--- config.mk ---
export PLATFORM = ihp-sg13g2
export DESIGN_NAME = lsm_regress_seq
export DESIGN_NICKNAME = d
export VERILOG_FILES = /design/src/rtl/lsm_regress_seq.sv
export SDC_FILE = /design/constraint.sdc
export NUM_CORES = 1
export LEC_CHECK = 0
export ABC_AREA = 1
export BUFFER_PORTS_ARGS = -buffer_cell sg13g2_buf_4
export CORE_ASPECT_RATIO = 2
export CORE_UTILIZATION = 40
export CTS_BUF_LIST = sg13g2_buf_16
export DETAILED_ROUTE_END_ITERATION = 8
export PLACE_DENSITY = 0.67
export SLEW_MARGIN = 20
export SYNTH_ARGS = -nofsm -noshare
export SYNTH_HDL_FRONTEND = slang
export SYNTH_SLANG_ARGS = --single-unit
--- constraint.sdc ---
create_clock -name clk -period 2.05 [get_ports clk]
set_clock_uncertainty 0.15 [all_clocks]
set_input_delay 0.1025 -clock clk [delete_from_list [all_inputs] [get_ports clk]]
set_output_delay 0.1025 -clock clk [all_outputs]
set_load 0.01 [all_outputs]
--- src/rtl/lsm_regress_seq.sv ---
// Control sequencer for the Longstaff-Schwartz regression step: clears and feeds the
// XTX/XTY accumulators with ITM samples, kicks MAT_INV, and reports the outcome.
module lsm_regress_seq #(
    parameter int PATH_W      = 10,
    parameter int ACC_LAT     = 2,
    parameter int INV_TIMEOUT = 64
) (
    input  logic              clk,
    input  logic              rst,
    input  logic              cmd_start,
    input  logic [PATH_W-1:0] cfg_n_paths,
    input  logic              s_valid,
    input  logic              s_itm,
    output logic              s_ready,
    output logic              acc_clr,
    output logic              acc_en,
    output logic              inv_start,
    input  logic              inv_valid,
    output logic              busy,
    output logic              done,
    output logic              degenerate,
    output logic              err_timeout,
    output logic [PATH_W-1:0] itm_count
);
    localparam int TO_W  = $clog2(INV_TIMEOUT + 1);
    localparam int LAT_W = $clog2(ACC_LAT + 1);

    typedef enum logic [2:0] {
        S_IDLE, S_CLEAR, S_ACCUM, S_DRAIN, S_INVERT, S_DONE
    } state_t;

    state_t            state, state_nxt;
    logic [PATH_W-1:0] n_q, path_cnt;
    logic [LAT_W-1:0]  lat_cnt;
    logic [TO_W-1:0]   wait_cnt;
    logic              hs, last_hs, lat_done, to_hit, few_itm;

    assign hs       = (state == S_ACCUM) && s_valid;
    assign last_hs  = hs && (path_cnt == n_q - PATH_W'(1));
    assign lat_done = (lat_cnt == LAT_W'(ACC_LAT - 1));
    assign to_hit   = (wait_cnt == TO_W'(INV_TIMEOUT - 1));
    assign few_itm  = (itm_count < PATH_W'(3));

    always_ff @(posedge clk) begin
        if (rst) state <= S_IDLE;
        else     state <= state_nxt;
    end

    always_comb begin
        state_nxt = state;
        s_ready   = 1'b0;
        acc_clr   = 1'b0;
        acc_en    = 1'b0;
        inv_start = 1'b0;
        done      = 1'b0;
        busy      = (state != S_IDLE);
        case (state)
            S_IDLE: begin
                if (cmd_start)
                    state_nxt = (cfg_n_paths == '0) ? S_DONE : S_CLEAR;
            end
            S_CLEAR: begin
                acc_clr   = 1'b1;
                state_nxt = S_ACCUM;
            end
            S_ACCUM: begin
                s_ready = 1'b1;
                acc_en  = s_valid && s_itm;
                if (last_hs) state_nxt = S_DRAIN;
            end
            S_DRAIN: begin
                if (lat_done) state_nxt = few_itm ? S_DONE : S_INVERT;
            end
            S_INVERT: begin
                inv_start = 1'b1;
                // a response on the expiry cycle still wins over the timeout
                if (inv_valid || to_hit) state_nxt = S_DONE;
            end
            S_DONE: begin
                done      = 1'b1;
                state_nxt = S_IDLE;
            end
            default: state_nxt = S_IDLE;
        endcase
    end

    always_ff @(posedge clk) begin
        if (rst) begin
            n_q         <= '0;
            path_cnt    <= '0;
            itm_count   <= '0;
            lat_cnt     <= '0;
            wait_cnt    <= '0;
            degenerate  <= 1'b0;
            err_timeout <= 1'b0;
        end else begin
            lat_cnt  <= '0;
            wait_cnt <= '0;
            case (state)
                S_IDLE: begin
                    if (cmd_start) begin
                        n_q         <= cfg_n_paths;
                        path_cnt    <= '0;
                        itm_count   <= '0;
                        err_timeout <= 1'b0;
                        degenerate  <= (cfg_n_paths == '0);
                    end
                end
                S_ACCUM: begin
                    if (hs) begin
                        path_cnt <= path_cnt + PATH_W'(1);
                        if (s_itm) itm_count <= itm_count + PATH_W'(1);
                    end
                end
                S_DRAIN: begin
                    if (!lat_done)    lat_cnt    <= lat_cnt + LAT_W'(1);
                    else if (few_itm) degenerate <= 1'b1;
                end
                S_INVERT: begin
                    wait_cnt <= wait_cnt + TO_W'(1);
                    if (to_hit && !inv_valid) err_timeout <= 1'b1;
                end
                default: ;
            endcase
        end
    end
endmodule

==> flow_summary.ini, run 1 <==
[run_status]
status = complete, no violations

[logic_synthesis]
netlist_area_um2 = 4310
synthXorXnorAreaFrac_pct = 2.69
yosysSeqAreaShare_pct = 50.0
syn_inst = 306
ys_warn_count = 1
synth_top_area_share_pct = 50.0
synth_comb_area_leader = simple AND/OR/NAND/NOR gates
ys_ff_latch = 44
syn_area_per_cell_um2 = 14.1
synth_area_leaders = dfrbpq_1, nor2_1, nor3_1, nand2_1, inv_1
yosysTopAreaCell = dfrbpq_1
yosys.area_share.simple_pct = 31.9
synth.mux.area_fraction_pct = 0
synth_compound_area_share_pct = 8.96
synth.distinct_cells = 25
synth_ff_type = dfrbpq_1

[global_routing]
grt_pass1_wl_um = 13500
grt.metal2_usage_pct = 20.7
use_metal3_pct = 6.95
grt_pass1_vias = 2053
grt_use_metal4_pct = 0.0244
top_usage_layer = Metal2
overflow = 0
track_usage_pct = 6.43
grt_max_degree = 9
antenna_found_initial = 0

[cells_and_area]
final_common_cell = inv_1
seq_area_um2 = 2160
antenna_cells = 0
final_util_pct = 54.4
layout_common_cells = inv_1, nor2_1, dfrbpq_1, tiehi, nand2_1
syn2layout_area_growth_pct = 32.3
n_fill_cell = 632
nets = 421
multiInputGateArea_um2 = 1880
drive_gt1_share_pct = 13.3

[worst_setup_path]
path_class = reg2reg
cp_max_fo = 5
cp.depth = 12
crit_path_start_kind = flop
reg2reg_slack_ns = 0.38
ff2ff_path_depth = 12
cp_num_buf_inv = 1
r2r_start = state[2]
cp.arrival_ns = 1.56
reg2reg_to = itm_count[9]
path_cells = inv_1, nand2_1, nor3_2, nor2_2, a21oi_2, nand2b_2, nor2_2, nand2_2, nor2b_2, nand2_2, xor2_1, nor2_1
cp.required_ns = 1.94
path_delay_family = simple AND/OR/NAND/NOR gates
critPathMaxStageDelay_ns = 0.21
cp-end-kind = flop
slowest_stage = nor3_2

[clocking]
cts_buffers = 9
clockBufferDepth = 2
cts_tree = built
clkTransAtPathRegs_ns = 0.02
cts-htree-levels = 3
cts_resized = 0
clk_latency_ns = 0.16
cts_root_buf = buf_16
cts.sinks = 44

[power_and_ir_drop]
powerDensity_nw_per_um2 = 505
finalPower_uw = 2880
p_leak_uw = 0.322
peakVddDrop_v = 0.00298

[sta]
setup_ws_ns = 0.375
fin_crit_sh_pct = 81.7
timing.hold.ws_ns = 0.0188
hold_violations = 0
max_freq_ghz = 0.597
setup_tns_ns = 0
setup_viol = 0
fin_crit_ns = 1.67
drv_fanout = 0
slew_viol_final = 0
relSlewSlack_pct = 90.5
grt_setup_unrepaired = no
tightest_slew_ns = 0.239

[hold_path]
hold_path_depth = 3
hold_path.startpoint = cfg_n_paths[7]
worstHoldEndpoint = n_q[7]
hp-class = in2reg

[detailed_routing]
num_vias = 2132
drc = 0
ant_nets = 0
wl_metal3_um = 2620
dr.pass1.iters = 4
post_drt_via_cell_ratio = 5.24
drtIter0Drc = 121
wl_metal2_um = 5420
wl_metal4_um = 313
finalWirelength_um = 8350
wl_per_cell_um = 20.5

[placement]
dp_slack_ns = 0.371
place.port_buffers = 33
dpl.hpwl_um = 6770
gp_routability_congestion = 0.500

[floorplan]
ioPinCount = 34
die_y_um = 182
floorplan.core_area_um2 = 10500
dieArea_um2 = 19700
num_rows = 38
nWellTaps = 0
die_w_um = 108
start_util_pct = 41.2

[flow_run]
maxCapViolations = 0
==> cells in the mapped netlist, types with 2 or more instances <==
cell / instances
nand4_1: 3
o21ai_1: 21
nor2_2: 4
nand3_1: 13
nor2b_1: 8
buf_1: 3
xor2_1: 3
nand3b_1: 2
nor2_1: 45
xnor2_1: 5
nand2_1: 39
nor3_1: 32
a21oi_1: 20
nor4_1: 6
inv_1: 46
dfrbpq_1: 44
nand2_2: 3
and2_1: 2
==> worst max path at each step <==
stage | to | startpoint | slack [ns]
finish | itm_count[9] | state[2] | 0.38
global route | state[1] | wait_cnt[0] | 0.16
CTS | itm_count[9] | state[2] | 0.36
detailed placement | itm_count[9] | state[2] | 0.37
global placement | itm_count[9] | state[2] | 0.43
floorplan | itm_count[9] | state[0] | 0.56
==> stage by stage <==
step / instance area, um^2 / cells
global route: 5700 / 407
floorplan: 4620 / 349
finish: 5700 / 407
CTS: 5700 / 407
global placement: 5130 / 385
detailed placement: 5130 / 385
==> registers in the layout, indices dropped and copies added (netlist names) <==
name	count
err_timeout	1
itm_count	10
wait_cnt	7
lat_cnt	2
degenerate	1
state	3
path_cnt	10
n_q	10
==> where the power goes <==
part           total [uW]  switching, uW  internal, uW
clock network         913            270           643
registers            1360           60.2          1300
logic                 605            370           236
total                2880            700          2180
==> metal layers <==
layer / share of wire [%] / vias up
Metal4: 3.7 / 0
Metal1: - / 1192
Metal2: 65 / 893
Metal5: 0 / -
Metal3: 31 / 47
==> repair_timing <==
item / in CTS / in global routing
setup endpoints to repair: 0 / 0
hold endpoints to repair: 11 / 0
hold buffers: 9 / 0
setup buffers: 0 / 0
==> kinds of logic (layout without fill, tap and decap cells) <==
group / after synthesis / count (layout)
buffers and inverters: 49 / 107
and+or+nand+nor: 162 / 162
other: 1 / 44
xor gates and xnor gates: 8 / 8
AOI/OAI and AO/OA: 42 / 42
DFF: 44 / 44
==> layout make-up <==
type	count	area share [%]
Inverter	46	4.39
Timing Repair Buffer	48	11.8
Multi-Input combinational cell	212	32.9
Clock inverter	4	0.382
Tie cell	44	5.60
Clock buffer	9	7.16
Sequential cell	44	37.8
==> worst register-to-register path, delay by kind of cell (launching register included) <==
family | cells | stage delay, ns
xor gates and xnor gates | 1 | 0.10
buffers and inverters | 1 | 0.09
DFF | 1 | 0.19
AOI/OAI and AO/OA | 1 | 0.11
and+or+nand+nor | 9 | 0.90
(Power assumes the default switching activity.)
==> run 2, diff against run 1 <==
--- a/config.mk
+++ b/config.mk
@@ -5,13 +5,13 @@
 export SDC_FILE = /design/constraint.sdc
 export NUM_CORES = 1
 export LEC_CHECK = 0
-export ABC_AREA = 1
+export ABC_AREA = 0
 export BUFFER_PORTS_ARGS = -buffer_cell sg13g2_buf_4
 export CORE_ASPECT_RATIO = 2
 export CORE_UTILIZATION = 40
 export CTS_BUF_LIST = sg13g2_buf_16
 export DETAILED_ROUTE_END_ITERATION = 8
-export PLACE_DENSITY = 0.67
+export PLACE_DENSITY = 0.69
 export SLEW_MARGIN = 20
 export SYNTH_ARGS = -nofsm -noshare
 export SYNTH_HDL_FRONTEND = slang
==> constraint.sdc (replaced) <==
create_clock -name clk -period 1.5 [get_ports clk]
set_clock_uncertainty 0.15 [all_clocks]
set_input_delay 0.075 -clock clk [delete_from_list [all_inputs] [get_ports clk]]
set_output_delay 0.075 -clock clk [all_outputs]
set_load 0.01 [all_outputs]
==> run 2 against run 1 <==
Effect of this change:
- routed wire length down 8.0%
- combinational power up 24%
- sequential power up 32%
- cell area up 1.9%
- critical path depth down 6
- synthesized cell count down 14%
- synthesized area down 0.50%
- non-clock buffer count up 12
- sequential cell count unchanged
- highest routed layer unchanged
==> flow_summary.ini, run 2 <==
[power_and_ir_drop]
share_seq_of_total_power_pct = 47.4
switching_power_uw = 824
pwr-share-clk_pct = 32.8
powerDensity_nw_per_um2 = 651
switching_share_pct = 21.8
peakVddDrop_v = 0.00753
p_comb_share_pct = 19.8
p_int_uw = 2960
p_leak_uw = 0.324

[hold_path]
hp-class = in2reg

[sta]
drv_fanout = 0
fin_crit_ns = 1.40
setup_tns_ns = 0
setup_viol = 0
max_freq_ghz = 0.716
slew_viol_final = 0
timing.hold.ws_ns = 0.0489
relSlewSlack_pct = 91.5
tightest_slew_ns = 0.214
hold_violations = 0
fin_crit_sh_pct = 93.1
grt_setup_unrepaired = no

[floorplan]
num_rows = 38
nWellTaps = 0
floorplan.core_area_um2 = 10500
ioPinCount = 34
die_y_um = 181
start_util_pct = 40.9
die_w_um = 108
dieArea_um2 = 19600

[logic_synthesis]
syn_inst = 262
synth_ff_type = dfrbpq_1
synth.distinct_cells = 31
synth_top_area_share_pct = 50.2
yosysTopAreaCell = dfrbpq_1
ys_ff_latch = 44
yosys.area_share.simple_pct = 29.2
yosysSeqAreaShare_pct = 50.2
synth_common_cells = dfrbpq_1, nand2_1, nor2_1
synth_area_leaders = dfrbpq_1, nand2_1, nor2_1, xor2_1, a21oi_1
netlist_area_um2 = 4290
yosysMostFrequentCell = dfrbpq_1
synth_comb_area_leader = simple AND/OR/NAND/NOR gates
synth_compound_area_share_pct = 7.27
synth.mux.area_fraction_pct = 2.16
ys_warn_count = 1
syn_area_per_cell_um2 = 16.4
synthXorXnorAreaFrac_pct = 8.80

[global_routing]
grt_max_degree = 9
track_usage_pct = 5.83
antenna_found_initial = 0
grt_pass1_wl_um = 12900
overflow = 0
grt_pass1_vias = 2026

[worst_setup_path]
cp.arrival_ns = 1.27
cp-end-kind = flop
path_class = reg2reg
cp.required_ns = 1.37
cp_max_fo = 6
crit_path_start_kind = flop

[placement]
gp_routability_congestion = 0.472
dpl.hpwl_um = 6210
dp.cells = 346
place.port_buffers = 33

[detailed_routing]
wl_per_cell_um = 20.7
drc = 0
dr.pass1.iters = 4
num_vias = 2006
wl_metal2_um = 5060
finalWirelength_um = 7690
ant_nets = 0
drtIter0Drc = 66
wl_metal3_um = 2400
wl_metal4_um = 226
post_drt_via_cell_ratio = 5.41

[cells_and_area]
multiInputGateArea_um2 = 2060
layout_common_cells = dfrbpq_1, tiehi, nand2_1
fin_cells = 371
reg_top3 = itm_count x10, n_q x10, path_cnt x10
n_fill_cell = 600
nets = 385
drive_gt1_share_pct = 14.6
syn2layout_area_growth_pct = 35.4
antenna_cells = 0
final_util_pct = 55.5
seq_area_um2 = 2160

[clocking]
clk_latency_ns = 0.16
clkTransAtPathRegs_ns = 0.02
clockBufferDepth = 2
cts_tree = built
cts.sinks = 44
cts_root_buf = buf_16
cts_buffers = 9
cts-htree-levels = 3

[run_status]
status = complete, no violations

[flow_run]
maxCapViolations = 0
-- run 2: changes by cell type after synthesis, sizes merged, moves of 6 or more --
cell	delta
nor3	-28
nand2b	+6
and2	+6
nand2	-8
o21ai	-15
nor2	-16
inv	-39
xnor2	+6
xor2	+12
-- run 2: metrics by stage --
stage | area [um^2] | setup slack [ns] | power (uW)
floorplan | 4600 | 0.150 | 2240
global placement | 5160 | 0.121 | 2510
detailed placement | 5160 | 0.101 | 2520
CTS | 5780 | 0.0978 | 3780
global route | 5810 | 0.00461 | 3940
finish | 5810 | 0.103 | 3780
-- run 2: cells by family after synthesis --
family          Yosys count
mux                       5
flops                    44
compound gates           33
other cells               1
simple gates            139
xor+xnor                 26
buf+inv                  14
-- run 2: area by class of cell --
| type | count | share of cell area, % |
|---|---|---|
| Clock buffer | 9 | 7.02 |
| Clock inverter | 4 | 0.375 |
| Inverter | 7 | 0.656 |
| Multi-Input combinational cell | 203 | 35.5 |
| Sequential cell | 44 | 37.1 |
| Tie cell | 44 | 5.49 |
| Timing Repair Buffer | 60 | 13.9 |
-- run 2: final timing paths --
| check | endpoint | depth (start not counted) | slack, ns | start |
|---|---|---|---|---|
| worst min register to register | lat_cnt[1] | 1 | 0.12 | lat_cnt[1] |
| worst min-delay path | path_cnt[6] | 4 | 0.05 | cmd_start |
| worst max-delay path | state[0] | 6 | 0.10 | n_q[0] |
| worst max register to register | state[0] | 6 | 0.10 | n_q[0] |
-- run 2: power groups by stage --
stage	logic [uW]	registers, uW	clock network [uW]
3_5_place_dp	713	1800	0
3_3_place_gp	706	1800	0
2_1_floorplan	454	1780	0
6_report	751	1790	1240
5_1_grt	836	1800	1300
4_1_cts	735	1790	1260
-- run 2: critical path, cell delays in order (launching register included) --
cell	delay, ns
dfrbpq_1	0.21
nor4_2	0.17
and3_1	0.20
nand2b_2	0.06
mux2_1	0.13
or4_1	0.21
a221oi_1	0.14
-- run 2: what timing repair did --
| item | in CTS | in global routing |
|---|---|---|
| hold buffers | 12 | 0 |
| endpoints found under the setup margin | 0 | 3 |
| hold endpoints to repair | 15 | 0 |
| gates resized for setup | 0 | 4 |
| setup buffers | 0 | 0 |
-- run 2: per-layer routing --
layer	track usage [%]	vias to the layer above	part of all wire, %
Metal5	0	-	0
Metal3	6.57	45	31
Metal4	0	0	2.9
Metal1	-	1103	-
Metal2	18.4	858	66
==> run 3, diff against run 2 <==
--- a/config.mk
+++ b/config.mk
@@ -11,7 +11,9 @@
 export CORE_UTILIZATION = 40
 export CTS_BUF_LIST = sg13g2_buf_16
 export DETAILED_ROUTE_END_ITERATION = 8
-export PLACE_DENSITY = 0.69
+export GPL_ROUTABILITY_DRIVEN = 1
+export PLACE_DENSITY = 0.67
+export REMOVE_ABC_BUFFERS = 1
 export SLEW_MARGIN = 20
 export SYNTH_ARGS = -nofsm -noshare
 export SYNTH_HDL_FRONTEND = slang
==> constraint.sdc (replaced) <==
create_clock -name clk -period 1.71 [get_ports clk]
set_clock_uncertainty 0.15 [all_clocks]
set_input_delay 0.0855 -clock clk [delete_from_list [all_inputs] [get_ports clk]]
set_output_delay 0.0855 -clock clk [all_outputs]
set_load 0.01 [all_outputs]
==> run 3 against run 2 <==
Effect of this change:
- first-iteration DRC count rose by 47%
- die area unchanged
- non-clock buffer count shrank 5
- total power shrank 14%
- highest routed layer unchanged
- maximum frequency down 3.4%
- worst setup slack better by 0.16 ns
- largest cell class unchanged
==> flow_summary.ini, run 3 (same netlist as run 2, synthesis figures left out) <==
[detailed_routing]
finalWirelength_um = 7440
post_drt_via_cell_ratio = 5.25
dr.max_layer_used = Metal4
drc = 0
drtIter0Drc = 97
wl_metal4_um = 180
wl_metal3_um = 2740
wl_per_cell_um = 20.3
wl_metal2_um = 4520
dr.pass1.iters = 4
num_vias = 1922
ant_nets = 0

[power_and_ir_drop]
peakVddDrop_v = 0.00283
p_leak_uw = 0.331
powerDensity_nw_per_um2 = 570

[worst_setup_path]
cp.required_ns = 1.58
cp-end-kind = flop
r2r_start = n_q[0]
cp.arrival_ns = 1.32
reg2reg_slack_ns = 0.26
cp-startpoint = n_q[0]
ff2ff_path_depth = 6
crit_path_start_kind = flop
path_class = reg2reg
reg2reg_to = state[0]
cp_max_fo = 6
worstSetupEndpoint = state[0]

[sta]
fin_crit_sh_pct = 84.5
max_freq_ghz = 0.692
setup_tns_ns = 0
grt_setup_unrepaired = no
setup_viol = 0
fin_crit_ns = 1.45
tightest_slew_ns = 0.235
hold_violations = 0
timing.hold.ws_ns = 0.0180
slew_viol_final = 0
drv_fanout = 0
relSlewSlack_pct = 90.6

[cells_and_area]
antenna_cells = 0
reg_top3 = itm_count x10, n_q x10, path_cnt x10
layout_common_cells = dfrbpq_1, tiehi, nand2_1
n_fill_cell = 593
syn2layout_area_growth_pct = 33.2
nets = 380
drive_gt1_share_pct = 12.6

[floorplan]
ioPinCount = 34
floorplan.core_area_um2 = 10500
start_util_pct = 40.9
num_rows = 38
die_y_um = 181
dieArea_um2 = 19600
die_w_um = 108
nWellTaps = 0

[global_routing]
grt_pass1_wl_um = 12700
grt_pass1_vias = 2044
track_usage_pct = 5.96
antenna_found_initial = 0
grt_max_degree = 9
overflow = 0

[clocking]
cts_buffers = 9
postCtsSetupRepairBufs = 0
cts_tree = built
clk_latency_ns = 0.16
clockBufferDepth = 2
cts-htree-levels = 3
cts_root_buf = buf_16
cts.sinks = 44
cts_resized = 0
clkTransAtPathRegs_ns = 0.02

[placement]
gp_routability_congestion = 0.516
dpl.hpwl_um = 5950
place.port_buffers = 33

[hold_path]
hold_path.startpoint = inv_valid
hp-class = in2reg

[run_status]
status = complete, no violations

[flow_run]
maxCapViolations = 0
==> run 3: cell count changes in the layout (fill, tap and decap cells not counted), sizes merged <==
| cell | before | now |
|---|---|---|
| buf | 57 | 53 |
| dlygate4sd3 | 12 | 11 |
==> run 3: layout make-up <==
type | instances | area (um^2) | area share [%]
Clock buffer | 9 | 408 | 7.14
Clock inverter | 4 | 21.8 | 0.381
Inverter | 7 | 38.1 | 0.666
Multi-Input combinational cell | 203 | 2040 | 35.6
Sequential cell | 44 | 2160 | 37.7
Tie cell | 44 | 319 | 5.59
Timing Repair Buffer | 55 | 738 | 12.9
==> run 3: repair_timing <==
action,CTS,global route
hold endpoints to repair,13,0
endpoints found under the setup margin,0,0
hold buffers,11,0
==> run 3: where the power goes <==
part | total (uW) | switching, uW | internal, uW
combinational | 598 | 319 | 279
sequential | 1570 | 59.4 | 1510
clock | 1090 | 318 | 771
total | 3260 | 697 | 2560
==> run 3: worst min path at each step <==
stage                        endpoint  cells after the start
after global placement     degenerate                      2
after global routing      err_timeout                      4
after CTS                 err_timeout                      4
final                     err_timeout                      4
after detailed placement   degenerate                      2
after floorplan            degenerate                      1
==> run 3: per-layer routing <==
metal   GRT usage [%]  up-vias
Metal5              0        -
Metal2           17.7      805
Metal3           7.58       25
Metal4              0        0
Metal1              -     1092
==> run 3: worst max-delay path: stages, from the launching register on <==
cell	delay (ns)
dfrbpq_1	0.21
nor4_2	0.21
and3_1	0.20
nand2b_2	0.05
mux2_1	0.12
or4_1	0.21
a221oi_1	0.15
==> run 3: per-stage QoR <==
stage	setup WS, ns	cell area, um^2	cells	total power, uW	utilization (%)
after CTS	0.237	5720	366	3290	54.6
final	0.265	5720	366	3260	54.6
after detailed placement	0.256	5110	342	2170	48.7
after global placement	0.291	5110	342	2160	48.7
after global routing	0.0738	5720	366	3410	54.6
after floorplan	0.339	4550	298	1950	-
